`config.mk`:
```
export PLATFORM = asap7
export DESIGN_NAME = arp_rx_parser
export DESIGN_NICKNAME = d
export VERILOG_FILES = /design/src/rtl/eth_pkg.sv /design/src/rtl/arp_rx_stats.sv /design/src/rtl/arp_rx_parser.sv
export SDC_FILE = /design/constraint.sdc
export NUM_CORES = 1
export LEC_CHECK = 0
export ABC_AREA = 1
export BUFFER_PORTS_ARGS = -buffer_cell BUFx2_ASAP7_75t_R
export CORE_ASPECT_RATIO = 1.75
export CORE_MARGIN = 3
export CORE_UTILIZATION = 59
export CORNER = WC
export CTS_CLUSTER_DIAMETER = 8
export CTS_CLUSTER_SIZE = 40
export DETAILED_ROUTE_END_ITERATION = 7
export PLACE_DENSITY = 0.83
export SETUP_SLACK_MARGIN = 30.0
export SYNTH_ARGS = -nofsm -noshare
export SYNTH_HDL_FRONTEND = slang
export SYNTH_SLANG_ARGS = --single-unit
```
`constraint.sdc`:
```
# times in ps, capacitances in fF
create_clock -name clk -period 720 [get_ports clk]
set_input_delay 180 -clock clk [delete_from_list [all_inputs] [get_ports clk]]
set_output_delay 180 -clock clk [all_outputs]
set_load 2 [all_outputs]
```
`src/rtl/eth_pkg.sv`:
```
// Shared Ethernet/ARP constants, word-map indices and the receive descriptor type
// used by the ARP receive parser and its statistics block.
package eth_pkg;

    localparam logic [15:0] ETH_TYPE_ARP   = 16'h0806;
    localparam logic [15:0] ARP_HTYPE_ETH  = 16'h0001;
    localparam logic [15:0] ARP_PTYPE_IPV4 = 16'h0800;
    localparam logic [15:0] ARP_OPER_REQ   = 16'h0001;
    localparam logic [15:0] ARP_OPER_REP   = 16'h0002;
    localparam logic [7:0]  ARP_HLEN_ETH   = 8'd6;
    localparam logic [7:0]  ARP_PLEN_IPV4  = 8'd4;
    localparam logic [47:0] MAC_BCAST      = 48'hFFFF_FFFF_FFFF;

    localparam int unsigned STATS_W = 16;

    // Index of each 32-bit word within the frame
    localparam logic [3:0] W_DST_HI  = 4'd0;
    localparam logic [3:0] W_DST_LO  = 4'd1;
    localparam logic [3:0] W_ETYPE   = 4'd3;
    localparam logic [3:0] W_PTYPE   = 4'd4;
    localparam logic [3:0] W_OPER    = 4'd5;
    localparam logic [3:0] W_SHA_LO  = 4'd6;
    localparam logic [3:0] W_SPA     = 4'd7;
    localparam logic [3:0] W_TPA_HI  = 4'd9;
    localparam logic [3:0] W_TPA_LO  = 4'd10;
    localparam logic [3:0] W_CNT_MAX = 4'd15;

    typedef struct packed {
        logic        oper;
        logic [47:0] sha;
        logic [31:0] spa;
    } arp_desc_t;

endpackage

```
`src/rtl/arp_rx_stats.sv`:
```
// Wrapping good/drop frame counters for the ARP receive parser.
module arp_rx_stats
    import eth_pkg::*;
(
    input  logic               clk,
    input  logic               reset_n,
    input  logic               ok_evt_i,
    input  logic               drop_evt_i,
    output logic [STATS_W-1:0] rx_ok_cnt_o,
    output logic [STATS_W-1:0] rx_drop_cnt_o
);

    always_ff @(posedge clk or negedge reset_n) begin
        if (!reset_n) begin
            rx_ok_cnt_o   <= '0;
            rx_drop_cnt_o <= '0;
        end else begin
            if (ok_evt_i)   rx_ok_cnt_o   <= rx_ok_cnt_o + 1'b1;
            if (drop_evt_i) rx_drop_cnt_o <= rx_drop_cnt_o + 1'b1;
        end
    end

endmodule

```
`src/rtl/arp_rx_parser.sv`:
```
// Parses 32-bit Ethernet/ARP frames into a one-deep request/reply descriptor.
// Define ARP_RX_STATS_EN to add the rx_ok_cnt_o / rx_drop_cnt_o statistics ports.
module arp_rx_parser
    import eth_pkg::*;
(
    input  logic        clk,
    input  logic        reset_n,
    input  logic [31:0] s_tdata_i,
    input  logic        s_tvld_i,
    input  logic        s_tlast_i,
    input  logic [3:0]  s_tkeep_i,
    output logic        s_trdy_o,
    input  logic [47:0] local_mac_i,
    input  logic [31:0] local_ip_i,
    output logic        arp_vld_o,
    output logic        arp_oper_o,
    output logic [47:0] arp_sha_o,
    output logic [31:0] arp_spa_o,
    input  logic        arp_rdy_i
`ifdef ARP_RX_STATS_EN
    ,
    output logic [15:0] rx_ok_cnt_o,
    output logic [15:0] rx_drop_cnt_o
`endif
);

    localparam logic [0:0] ST_PARSE = 1'b0;
    localparam logic [0:0] ST_DROP  = 1'b1;

    logic       trdy_q;
    logic [0:0] state_q;
    logic [3:0] wcnt_q;
    logic       bad_q;
    logic       dst_bc_q;
    logic       dst_loc_q;
    arp_desc_t  cap_q;
    arp_desc_t  desc_q;
    logic       vld_q;

    logic       beat;
    logic       chk_fail;
    logic       bad_now;
    logic       len_ok;
    logic       good_frame;
    logic       load;
    logic       keep_unused;

    assign keep_unused = ^s_tkeep_i[1:0];

    assign beat       = s_tvld_i & trdy_q;
    assign bad_now    = bad_q | chk_fail;
    assign len_ok     = (wcnt_q > W_TPA_LO) ||
                        ((wcnt_q == W_TPA_LO) && (s_tkeep_i[3:2] == 2'b11));
    assign good_frame = beat & s_tlast_i & ~bad_now & len_ok;
    assign load       = good_frame & (~vld_q | arp_rdy_i);

    always_comb begin
        chk_fail = 1'b0;
        if (beat && (state_q == ST_PARSE)) begin
            case (wcnt_q)
                // The destination compare spans w0/w1; w0 only records partial matches
                W_DST_LO: chk_fail = !((dst_bc_q  && (s_tdata_i[31:16] == MAC_BCAST[15:0])) ||
                                       (dst_loc_q && (s_tdata_i[31:16] == local_mac_i[15:0])));
                W_ETYPE:  chk_fail = (s_tdata_i[31:16] != ETH_TYPE_ARP) ||
                                     (s_tdata_i[15:0]  != ARP_HTYPE_ETH);
                W_PTYPE:  chk_fail = (s_tdata_i[31:16] != ARP_PTYPE_IPV4) ||
                                     (s_tdata_i[15:8]  != ARP_HLEN_ETH)   ||
                                     (s_tdata_i[7:0]   != ARP_PLEN_IPV4);
                W_OPER:   chk_fail = (s_tdata_i[31:16] != ARP_OPER_REQ) &&
                                     (s_tdata_i[31:16] != ARP_OPER_REP);
                W_TPA_HI: chk_fail = (s_tdata_i[15:0]  != local_ip_i[31:16]);
                W_TPA_LO: chk_fail = (s_tdata_i[31:16] != local_ip_i[15:0]);
                default:  chk_fail = 1'b0;
            endcase
        end
    end

    always_ff @(posedge clk or negedge reset_n) begin
        if (!reset_n) begin
            trdy_q    <= 1'b0;
            state_q   <= ST_PARSE;
            wcnt_q    <= '0;
            bad_q     <= 1'b0;
            dst_bc_q  <= 1'b0;
            dst_loc_q <= 1'b0;
            cap_q     <= '0;
        end else begin
            trdy_q <= 1'b1;
            if (beat) begin
                if (s_tlast_i) begin
                    wcnt_q  <= '0;
                    bad_q   <= 1'b0;
                    state_q <= ST_PARSE;
                end else begin
                    if (wcnt_q != W_CNT_MAX) wcnt_q <= wcnt_q + 4'd1;
                    if (bad_now) begin
                        bad_q   <= 1'b1;
                        state_q <= ST_DROP;
                    end
                end

                case (wcnt_q)
                    W_DST_HI: begin
                        dst_bc_q  <= (s_tdata_i == MAC_BCAST[47:16]);
                        dst_loc_q <= (s_tdata_i == local_mac_i[47:16]);
                    end
                    W_OPER: begin
                        cap_q.oper       <= (s_tdata_i[31:16] == ARP_OPER_REQ);
                        cap_q.sha[47:32] <= s_tdata_i[15:0];
                    end
                    W_SHA_LO: cap_q.sha[31:0] <= s_tdata_i;
                    W_SPA:    cap_q.spa       <= s_tdata_i;
                    default: ;
                endcase
            end
        end
    end

    // A held descriptor wins over a new good frame unless it is consumed this cycle
    always_ff @(posedge clk or negedge reset_n) begin
        if (!reset_n) begin
            vld_q  <= 1'b0;
            desc_q <= '0;
        end else if (load) begin
            vld_q  <= 1'b1;
            desc_q <= cap_q;
        end else if (arp_rdy_i) begin
            vld_q  <= 1'b0;
        end
    end

    assign s_trdy_o   = trdy_q;
    assign arp_vld_o  = vld_q;
    assign arp_oper_o = desc_q.oper;
    assign arp_sha_o  = desc_q.sha;
    assign arp_spa_o  = desc_q.spa;

`ifdef ARP_RX_STATS_EN
    logic drop_evt;

    assign drop_evt = (beat & s_tlast_i & ~good_frame) | (good_frame & vld_q & ~arp_rdy_i);

    arp_rx_stats u_stats (
        .clk           (clk),
        .reset_n       (reset_n),
        .ok_evt_i      (load),
        .drop_evt_i    (drop_evt),
        .rx_ok_cnt_o   (rx_ok_cnt_o),
        .rx_drop_cnt_o (rx_drop_cnt_o)
    );
`endif

endmodule

```
# Word-level counts from Yosys, hierarchy flattened
# Cells that the tools add are included.
# classes
add_sub_neg	1
n_lt_le_gt_ge	1
n_eq_ne	24
mux	8
n_bitwise	10
reduce_logical	21
# op_table
operator	n
$eq 32x32->1	1
$eq 32x32->1 const B	1
$ne 16x1->1 const B	2
$ne 16x12->1 const B	2
$ne 16x16->1	2
$eq 16x1->1 const B	1
$eq 16x16->1	1
$eq 16x16->1 const B	1
$eq 4x3->1 const B	4
$ne 16x2->1 const B	1
$ne 8x3->1 const B	2
$reduce_and 2->1	6
$eq 4x4->1 const B	2
$mux 4	2
$pmux 1 s6	1
$reduce_bool 2->1	3
$and 1x1->1	5
$logic_and 1x1->1	5
$logic_or 1x1->1	5
$mux 1	5
$add 4x1->4 const B	1
$eq 4x1->1 const B	1
$eq 4x2->1 const B	1
$gt 4x4->1 const B	1
6 further kinds	9
# word_totals
register_bits	171
in_bits	121
output_inout_bits	83
elab_cells	78

# Depth between registers and ports, before layout
# Gate-level depths: netlist (run 1).
# depth
depth_word	12
depth_mapped	14
depth_no_buf	12

# Worst setup path after synthesis (run 1)
# OpenSTA, ideal clock, no wires.
# synth_timing
kind	input port to flip-flop
startpoint	input port s_tdata_i[6]
endpoint	register desc_q (netlist bit arp_sha_o[0])
setup_time_ps	36.0
arrival_ps	535.3
t_required_ps	684.0
path_slack_ps	148.7
stages	13
path_buffers	3
cell_sequence	BUFx3 > XOR2x2 > NOR2x1 > AND2x2 > NAND2x1 > OAI21x1 > NAND2x1 > NOR3x1 > OAI21x1 > BUFx10 > BUFx12f > OAI21x1 > NAND2x2
# synth_via
elab_chain_cells	9
elab_cells_between_ends	12
classes_between	3 x eq/ne; 2 x mux; 5 x bitwise; 2 x reduce/logical
# synth_rtl
item	line_no	text
start, declared	arp_rx_parser.sv:8	input logic [31:0] s_tdata_i,
$ne 16x1->1 or $ne 8x3->1 (tied branches)	arp_rx_parser.sv:65, arp_rx_parser.sv:68	
$logic_or 1x1->1, on equally long branches	arp_rx_parser.sv:64, arp_rx_parser.sv:67	
$pmux 1 s6 (*)	arp_rx_parser.sv:60	case (wcnt_q)
$mux 1 (*)	arp_rx_parser.sv:59	if (beat && (state_q == ST_PARSE)) begin
$or 1x1->1 (*)	arp_rx_parser.sv:51	assign bad_now = bad_q | chk_fail;
$not 1->1 (*)	arp_rx_parser.sv:54	assign good_frame = beat & s_tlast_i & ~bad_now & len_ok;
$and 1x1->1 (*) (2 in series)	arp_rx_parser.sv:54	
$and 1x1->1 (*)	arp_rx_parser.sv:55	assign load = good_frame & (~vld_q | arp_rdy_i);
end signal, assigned	arp_rx_parser.sv:126	desc_q <= cap_q;
end, declared	arp_rx_parser.sv:37	arp_desc_t desc_q;
# Mark *: on every way between the ends. The rest lies on a longest branch, timed or not.
# A chain may end at the register's enable or synchronous reset.

# Worst setup path in the final report (run 1)
# layout_timing
startpoint	register wcnt_q[1]
endpoint	register desc_q (netlist bit arp_sha_o[11])
# layout_via
elab_chain_cells	8
elab_cells_between_ends	16
classes_between	1 x order compare; 6 x eq/ne; 2 x mux; 5 x bitwise; 2 x reduce/logical
# layout_rtl
item	line_no	text
start, declared	arp_rx_parser.sv:32	logic [3:0] wcnt_q;
start signal, assigned	arp_rx_parser.sv:95	if (wcnt_q != W_CNT_MAX) wcnt_q <= wcnt_q + 4'd1;
$eq 4x4->1, or another cell as far along	arp_rx_parser.sv:53, arp_rx_parser.sv:60	
$pmux 1 s6	arp_rx_parser.sv:60	
$mux 1	arp_rx_parser.sv:59	
$or 1x1->1	arp_rx_parser.sv:51	
$not 1->1	arp_rx_parser.sv:54	
$and 1x1->1	arp_rx_parser.sv:54	
$and 1x1->1 (*)	arp_rx_parser.sv:54	
$and 1x1->1 (*)	arp_rx_parser.sv:55	
# Marked as above.

==> metrics, run 1 <==
outcome=completed; Main synth FF type=DFFASRHQNx1; syn_area_per_cell=0.152 um^2; Yosys cell types=40; Initial Utilization=60.5%; Period minus WS final=623 ps; area leader, netlist=DFFASRHQNx1; die area=550 um^2; sequential cell area fraction in the yosys report=36.8%; WS Path Type=reg2reg; DR vias=10900; maximum fanout along the worst path=33; Hold Vio Cnt, Final=0; Tcrit/Tclk final=86.6%; Routed wire per std cell=2.33 um; CTS resizes=0; XOR/XNOR Fraction of Synth Area=7.43%; Max-slew headroom=31.1%; FF+latch count, synth=171; most frequent cells after synthesis=205 x INVx1, 171 x DFFASRHQNx1, 140 x NOR2x1; leakage=2040 nW; synth warn=1; # port buffers=201; nets@finish=1643; skew final=9.97 ps; pin count of the biggest net entering global routing=87; IO Pins=204; compound-cell area share of the yosys netlist=12.0%; Setup Fix Bufs, Post-CTS=0; fill count=1389; most common cell in the netlist=INVx1; Simple-Gate Fraction of Synth Area=32.2%; clk buf depth=2; dpl cells=1669; Place WS=12.2 ps; final wirelength=3.96 mm; slowest library cell on the worst path=DFFASRHQNx1; non-filler instance count after layout=1701; first drt pass iteration count=4; P per Cell Area=4050 mW/mm^2; adder-cell share of the synthesized area=0%; Post-DRT Antenna Nets=0; GRT Total Usage=8.88%; Critical Path, Cell by Cell=INVx1 -> AND4x1 -> AO32x1 -> AND3x1 -> INVx4 -> BUFx6f -> OAI21x1 -> NAND2x2; Root Driver=BUFx8; Final setup viols=0; r2r endpoint=arp_sha_o[11]; H-tree depth=4; core footprint=292 um^2; # hold bufs at CTS=0; Post-Synthesis Cells=1159; Worst-Margin Slew=221 ps; Vias/cell=6.39; worst setup margin=96.6 ps; max-cap check violation count=0; share of cells above drive strength 1=35.4%; CTS clock-pin slew for the worst setup and hold paths=19 ps; CTS tree=done; Remaining DRCs=0; Async S/R FF share, synth=100%; r2r worst-path depth=8; CP arrival=723 ps; crit path launch type=flip-flop; synth top area cells=DFFASRHQNx1 37%, NAND3x2 11%, NAND2x2 6.9%; Die Ht=28.9 um; Reg2Reg Launch Point=wcnt_q[1]; Std-Cell Rows=83; top cell type's share of synthesized area=36.8%; Layout area overhead=16.2%; clk sinks=171; first-pass GRT wire length=6.06 mm; main combinational cell family by area after synthesis=simple AND/OR/NAND/NOR gates; Post-Syn Area=176 um^2; Peak Freq=1.60 GHz; DP HPWL=3.19 mm; internal reg-to-reg setup slack=97 ps; ANT cells=0; total congestion overflow=0; gpl congestion=0.560; final number of max-transition violations=0; final setup TNS=0 ps; Worst Hold Class=in2async; Peak VDD IR=2.36 mV; cts bufs inserted=17; 1st-iter DRT viols=226; RSZ-0062 raised after global routing=false; Die X=19.1 um; vias in the first global route=10300; CP endpoint kind=flip-flop; clock latency on the worst-skew pair=117 ps; Max stage delay on crit path=103 ps; CP required=820 ps
-- metrics by stage --
stage / hold WS, ps / total power, mW / area, um^2 / util [%]
floorplan: 79.9 / 0.555 / 184 / -
global placement: 84.5 / 0.580 / 198 / 67.8
detailed placement: 86.1 / 0.585 / 198 / 67.8
CTS: 85.9 / 0.834 / 205 / 70.3
global route: 77.9 / 0.858 / 205 / 70.3
finish: 77.4 / 0.830 / 205 / 70.3
-- state kept, by name, summed over array words and instances, names as in the netlist, 4 cells and up --
name and cells:
arp_sha_o 48, cap_q 81, arp_spa_o 32, wcnt_q 4
-- layout make-up --
type / instances / area, um^2 / area share [%]
Tap cell: 166 / 4.84 / 2.36
Multi-Input combinational cell: 691 / 91.0 / 44.4
Inverter: 213 / 9.48 / 4.62
Clock buffer: 26 / 6.74 / 3.29
Clock inverter: 6 / 0.598 / 0.292
Sequential cell: 171 / 64.8 / 31.6
Timing Repair Buffer: 256 / 19.9 / 9.73
Tie cell: 172 / 7.52 / 3.67
-- critical path: cells and delay by family, from the launching register on --
family | cells | cell delay [ps]
buffers and inverters | 3 | 213
and+or+nand+nor | 3 | 176
DFF | 1 | 103
AOI/OAI and AO/OA | 2 | 89
-- power by group --
group | total (mW) | switching, mW | internal, mW
Combinational | 0.306 | 0.189 | 0.115
Clock | 0.249 | 0.0917 | 0.157
Sequential | 0.275 | 0.0273 | 0.247
Total | 0.830 | 0.308 | 0.520
-- cells in the final DEF, fill, tap and decap left out, drive strengths merged --
cell / Yosys / routed
AND5: 4 / 4
AND4: 7 / 7
BUF: 83 / 282
OR3: 1 / 1
OR5: 1 / 1
AND2: 12 / 12
AO32: 3 / 3
OAI22: 4 / 4
OR2: 2 / 2
NOR2: 143 / 143
TIEHI: 1 / 172
OA211: 1 / 1
DFFASRHQN: 171 / 171
XOR2: 45 / 45
AO21: 86 / 86
NAND2: 142 / 142
AOI21: 8 / 8
OAI21: 90 / 90
NAND3: 86 / 86
OA21: 2 / 2
NOR3: 4 / 4
XNOR2: 36 / 36
OR4: 2 / 2
AOI221: 1 / 1
AND3: 6 / 6
INV: 213 / 219
OA221: 1 / 1
AOI22: 4 / 4
-- worst max path at each step --
| stage | start | end |
|---|---|---|
| after floorplan | s_tdata_i[6] | arp_sha_o[0] |
| after global placement | s_tdata_i[23] | arp_spa_o[20] |
| after detailed placement | s_tdata_i[23] | arp_spa_o[20] |
| after CTS | wcnt_q[1] | arp_spa_o[0] |
| after global routing | wcnt_q[1] | arp_spa_o[0] |
| final | wcnt_q[1] | arp_sha_o[11] |
-- cells by family after synthesis --
group	count (synthesis)
buffers and inverters	296
other	1
and+or+nand+nor	410
DFF	171
xor gates and xnor gates	81
AOI/OAI and AO/OA	200
-- routing by layer --
layer / global-route usage, % / up-vias / wire (um)
M2: 17.4 / 6034 / 1210
M1: - / 4027 / -
M7: 0 / - / 0
M4: 6.19 / 117 / 680
M3: 17.3 / 695 / 1900
M5: 2.75 / 0 / 172
M6: 0 / 0 / 0
(Power assumes the default switching activity.)
==> run 2: changes to the inputs <==
- PLACE_DENSITY: 0.83 -> not set
- PLACE_DENSITY_LB_ADDON: not set -> 0.2
- clock period: 720 -> 610 ps (I/O delays scaled with it)
==> run 2 against run 1 <==
Effect of this change:
- count of clock-buffer cells in the layout shrank 7
- first-iteration DRC count shrank 6.2%
- wire length shrank 0.15%
- non-clock buffer count grew 33
- flip-flop and latch count is the same
- setup slack lost 54 ps
- critical endpoint is now arp_spa_o[2]
- highest routed layer is now M6
==> metrics, run 2 (synthesis results as in run 1) <==
Worst Hold Class=in2async; # hold bufs at CTS=0; most common cell after layout, fill and taps aside=BUFx2; max reg flops=81; P per Cell Area=4690 mW/mm^2; vias in the first global route=10300; Die X=19.1 um; WS Path Type=reg2reg; r2r worst-path depth=8; Post-DRT Antenna Nets=0; Worst-Margin Slew=179 ps; Top Layer Used=M6; DP HPWL=3.27 mm; Final setup viols=0; non-filler instance count after layout=1734; Reg2Reg Launch Point=wcnt_q[1]; Total Power=974 uW; r2r endpoint=arp_spa_o[2]; Biggest register=cap_q; Vias/cell=6.23; pin count of the biggest net entering global routing=77; 1st-iter DRT viols=212; Hold Vio Cnt, Final=0; maximum fanout along the worst path=21; Max-slew headroom=44.1%; worst setup margin=42.5 ps; Peak Freq=1.76 GHz; cts bufs inserted=17; Initial Utilization=60.5%; CTS tree=done; nets@finish=1676; Routed wire per std cell=2.28 um; clk sinks=171; skew final=9.72 ps; clk buf depth=2; M3 WL=1.95 mm; Peak VDD IR=2.68 mV; first drt pass iteration count=4; total congestion overflow=0; placed cell areas=201 um^2; ANT cells=0; Remaining DRCs=0; H-tree depth=4; dpl cells=1701; # port buffers=201; die area=550 um^2; fin area=208 um^2; Std-Cell Rows=83; M2 wire length=1.19 mm; CP arrival=645 ps; RSZ-0062 raised after global routing=true; core footprint=292 um^2; leakage=2100 nW; commonest cells after routing, fill and taps aside=251 x BUFx2, 204 x INVx1, 172 x TIEHIx1, 171 x DFFASRHQNx1, 140 x NOR2x1; share of cells above drive strength 1=36.8%; Die Ht=28.9 um; CTS clock-pin slew for the worst setup and hold paths=20 ps; clock latency on the worst-skew pair=116 ps; Layout area overhead=17.9%; gpl congestion=0.571; final wirelength=3.96 mm; internal reg-to-reg setup slack=43 ps; Root Driver=BUFx8; first-pass GRT wire length=6.02 mm; max-cap check violation count=0; CP required=688 ps; final number of max-transition violations=0; GRT Total Usage=8.86%; DR vias=10800; CP endpoint kind=flip-flop; WL M4=659 um; Hold Slack=53.0 ps; Period minus WS final=567 ps; crit path launch type=flip-flop; Tcrit/Tclk final=93.0%; Place WS=-26.0 ps; IO Pins=204; outcome=completed
-- run 2: changes by cell type in the layout (fill, tap and decap cells not counted), sizes merged --
cell / change
INV: +7
BUF: +26
-- run 2: worst max-delay path by stage --
stage             startpoint       endpoint  slack, ps  cells past startpoint
6_report           wcnt_q[1]   arp_spa_o[2]         43                      8
4_1_cts            wcnt_q[3]  arp_sha_o[14]         21                     12
3_3_place_gp   s_tdata_i[16]   arp_sha_o[8]        -24                     12
2_1_floorplan   s_tdata_i[6]   arp_sha_o[0]         66                     13
5_1_grt            wcnt_q[1]   arp_spa_o[2]         26                      8
3_5_place_dp   s_tdata_i[16]  arp_sha_o[12]        -26                     12
-- run 2: worst max-delay path, stage by stage, from the launching register on --
cell,delay (ps)
DFFASRHQNx1,103
INVx1,46
AND4x1,72
AO32x1,44
AND3x1,65
BUFx3,61
BUFx8,75
NAND3x1,32
NAND2x2,21
-- run 2: layer usage --
layer  vias up  global-route usage [%]
M3         664                    18.1
M5           2                    2.50
M7           -                       0
M2        5943                    16.7
M6           0                       0
M4         102                    5.95
M1        4085                       -
-- run 2: layout make-up --
| cell class | instances | area, um^2 |
|---|---|---|
| multi-input cells | 691 | 91.0 |
| tie cells | 172 | 7.52 |
| flip-flops and latches | 171 | 64.8 |
| well taps | 166 | 4.84 |
| repair buffers | 289 | 23.4 |
| clock buffers | 19 | 5.58 |
| fillers | 1500 | 83.8 |
| inverters | 213 | 9.48 |
| clock inverters | 13 | 1.14 |
-- run 2: through the flow --
| stage | TNS, ps | util (%) |
|---|---|---|
| floorplan | 0 | - |
| global placement | -1061 | 68.8 |
| detailed placement | -1101 | 68.8 |
| CTS | 0 | 71.1 |
| global route | 0 | 71.3 |
| finish | 0 | 71.3 |
-- run 2: what timing repair did --
item                                    CTS  global route
endpoints found under the setup margin   34            61
resized for setup                         0             6
pin swaps                                 0             1
setup buffers                             0             1
-- run 2: where the power goes --
group / leakage (nW) / switching (mW) / internal, mW
Clock: 140 / 0.114 / 0.162
Combinational: 1550 / 0.227 / 0.147
Sequential: 411 / 0.0322 / 0.291
==> run 3: changes to the inputs <==
- CORE_MARGIN: 3 -> 1.2
==> run 3 against run 2 <==
Effect of this change:
- flip-flop and latch count is the same
- cell count increased by 0.35%
- setup slack improved by 6.5 ps
- global-route usage is 2.8 points higher
- critical endpoint is now arp_spa_o[3]
- highest routed layer is now M7
==> metrics, run 3 (synthesis results as in run 1) <==
area of the multi-input gates=91.0 um^2; register area=64.8 um^2; vias in the first global route=10400; outcome=completed; cts bufs inserted=17; internal reg-to-reg setup slack=49 ps; max reg flops=81; final number of max-transition violations=0; gpl congestion=0.580; Die X=15.5 um; Routed wire per std cell=2.08 um; Hold Vio Cnt, Final=0; commonest cells after routing, fill and taps aside=248 x BUFx2, 203 x INVx1, 172 x TIEHIx1, 171 x DFFASRHQNx1, 140 x NOR2x1; RSZ-0062 raised after global routing=false; Critical path origin=wcnt_q[3]; non-filler instance count after layout=1740; final wirelength=3.62 mm; CP required=693 ps; GRT Total Usage=11.7%; core footprint=295 um^2; Die Ht=25.3 um; Worst-Margin Slew=245 ps; Max stage delay on crit path=115 ps; Worst path depth=12; Final setup viols=0; nets@finish=1680; WS Path Type=reg2reg; Critical Path, Cell by Cell=INVx2 -> NOR2x1 -> NAND2x1 -> AOI21x1 -> NOR2x1 -> NAND2x1 -> NOR2x1 -> NAND3x1 -> AOI21x1 -> BUFx8 -> NAND3x1 -> NAND2x2; skew final=12.1 ps; CTS clock-pin slew for the worst setup and hold paths=21 ps; DR vias=10900; Max-slew headroom=23.6%; Tcrit/Tclk final=92.0%; first drt pass iteration count=4; Post-DRT Antenna Nets=0; # hold bufs at CTS=0; CP arrival=644 ps; Place WS=-8.84 ps; total congestion overflow=0; Initial Utilization=59.7%; clock latency on the worst-skew pair=119 ps; Layout area overhead=18.6%; 1st-iter DRT viols=236; fill count=1531; max-cap check violation count=0; Worst Hold Class=in2async; share of cells above drive strength 1=37.0%; CTS tree=done; worst setup margin=49.0 ps; P per Cell Area=4680 mW/mm^2; delay-heaviest family, CP=simple AND/OR/NAND/NOR gates; Vias/cell=6.28; Biggest register=cap_q; crit path launch type=flip-flop; Remaining DRCs=0; dpl cells=1708; H-tree depth=4; CP endpoint kind=flip-flop; leakage=2120 nW; Std-Cell Rows=84; r2r endpoint=arp_spa_o[3]; maximum fanout along the worst path=22; r2r worst-path depth=12; Peak VDD IR=2.18 mV; Peak Freq=1.78 GHz; # port buffers=201; clk buf depth=2; ANT cells=0; pin count of the biggest net entering global routing=91; IO Pins=204; Root Driver=BUFx8; die area=391 um^2; most common cell after layout, fill and taps aside=BUFx2; Period minus WS final=561 ps; DP HPWL=2.94 mm; Reg2Reg Launch Point=wcnt_q[3]; worst path buffer plus inverter count=2; first-pass GRT wire length=5.73 mm; clk sinks=171; CTS resizes=0; Setup Fix Bufs, Post-CTS=0; slowest library cell on the worst path=DFFASRHQNx1; Most Frequent Cell on Critical Path=NOR2x1
==> run 3: worst reg2reg max path, stage by stage, from the launching register on <==
cell and delay (ps):
DFFASRHQNx1 115, INVx2 34, NOR2x1 37, NAND2x1 39, AOI21x1 22, NOR2x1 30
NAND2x1 20, NOR2x1 21, NAND3x1 24, AOI21x1 32, BUFx8 76, NAND3x1 56
NAND2x2 21
==> run 3: power by group <==
| group | internal (mW) | leakage [nW] | switching, mW | total [mW] |
|---|---|---|---|---|
| logic | 0.147 | 1570 | 0.227 | 0.375 |
| clock network | 0.162 | 142 | 0.118 | 0.280 |
| registers | 0.291 | 411 | 0.0322 | 0.324 |
| total | 0.600 | 2120 | 0.377 | 0.979 |
==> run 3: cell type report <==
| cell class | instances | share of cell area (%) |
|---|---|---|
| repair buffers | 293 | 11.4 |
| tie cells | 172 | 3.60 |
| clock inverters | 14 | 0.948 |
| well taps | 168 | 2.34 |
| multi-input cells | 691 | 43.5 |
| clock buffers | 18 | 2.62 |
| inverters | 213 | 4.54 |
| flip-flops and latches | 171 | 31.0 |
==> run 3: how the worst max path moves through the flow <==
stage / endpoint / slack (ps)
4_1_cts: arp_sha_o[7] / 49
3_3_place_gp: arp_sha_o[7] / -4
2_1_floorplan: arp_sha_o[0] / 66
6_report: arp_spa_o[3] / 49
3_5_place_dp: arp_sha_o[7] / -9
5_1_grt: arp_sha_o[16] / 32
==> run 3: metrics by stage <==
stage	hold slack, ps	util, %	cell area [um^2]	setup TNS (ps)	total power, mW
after global placement	95.0	68.3	202	-28.4	0.697
final	48.6	70.8	209	0	0.979
after global routing	49.0	70.8	209	0	1.01
after detailed placement	95.6	68.3	202	-244	0.703
after CTS	65.1	70.8	209	0	0.981
after floorplan	79.9	-	184	0	0.655
==> run 3: layer usage <==
| metal | wire [um] | global-route usage, % | up-vias | share of wire [%] |
|---|---|---|---|---|
| M7 | 2 | 0 | - | 0.055 |
| M6 | 0 | 0 | 2 | 0 |
| M5 | 93 | 2.63 | 4 | 2.6 |
| M4 | 406 | 4.12 | 105 | 11 |
| M3 | 1970 | 25.9 | 710 | 54 |
| M2 | 1150 | 23.9 | 6017 | 32 |
| M1 | - | - | 4096 | - |
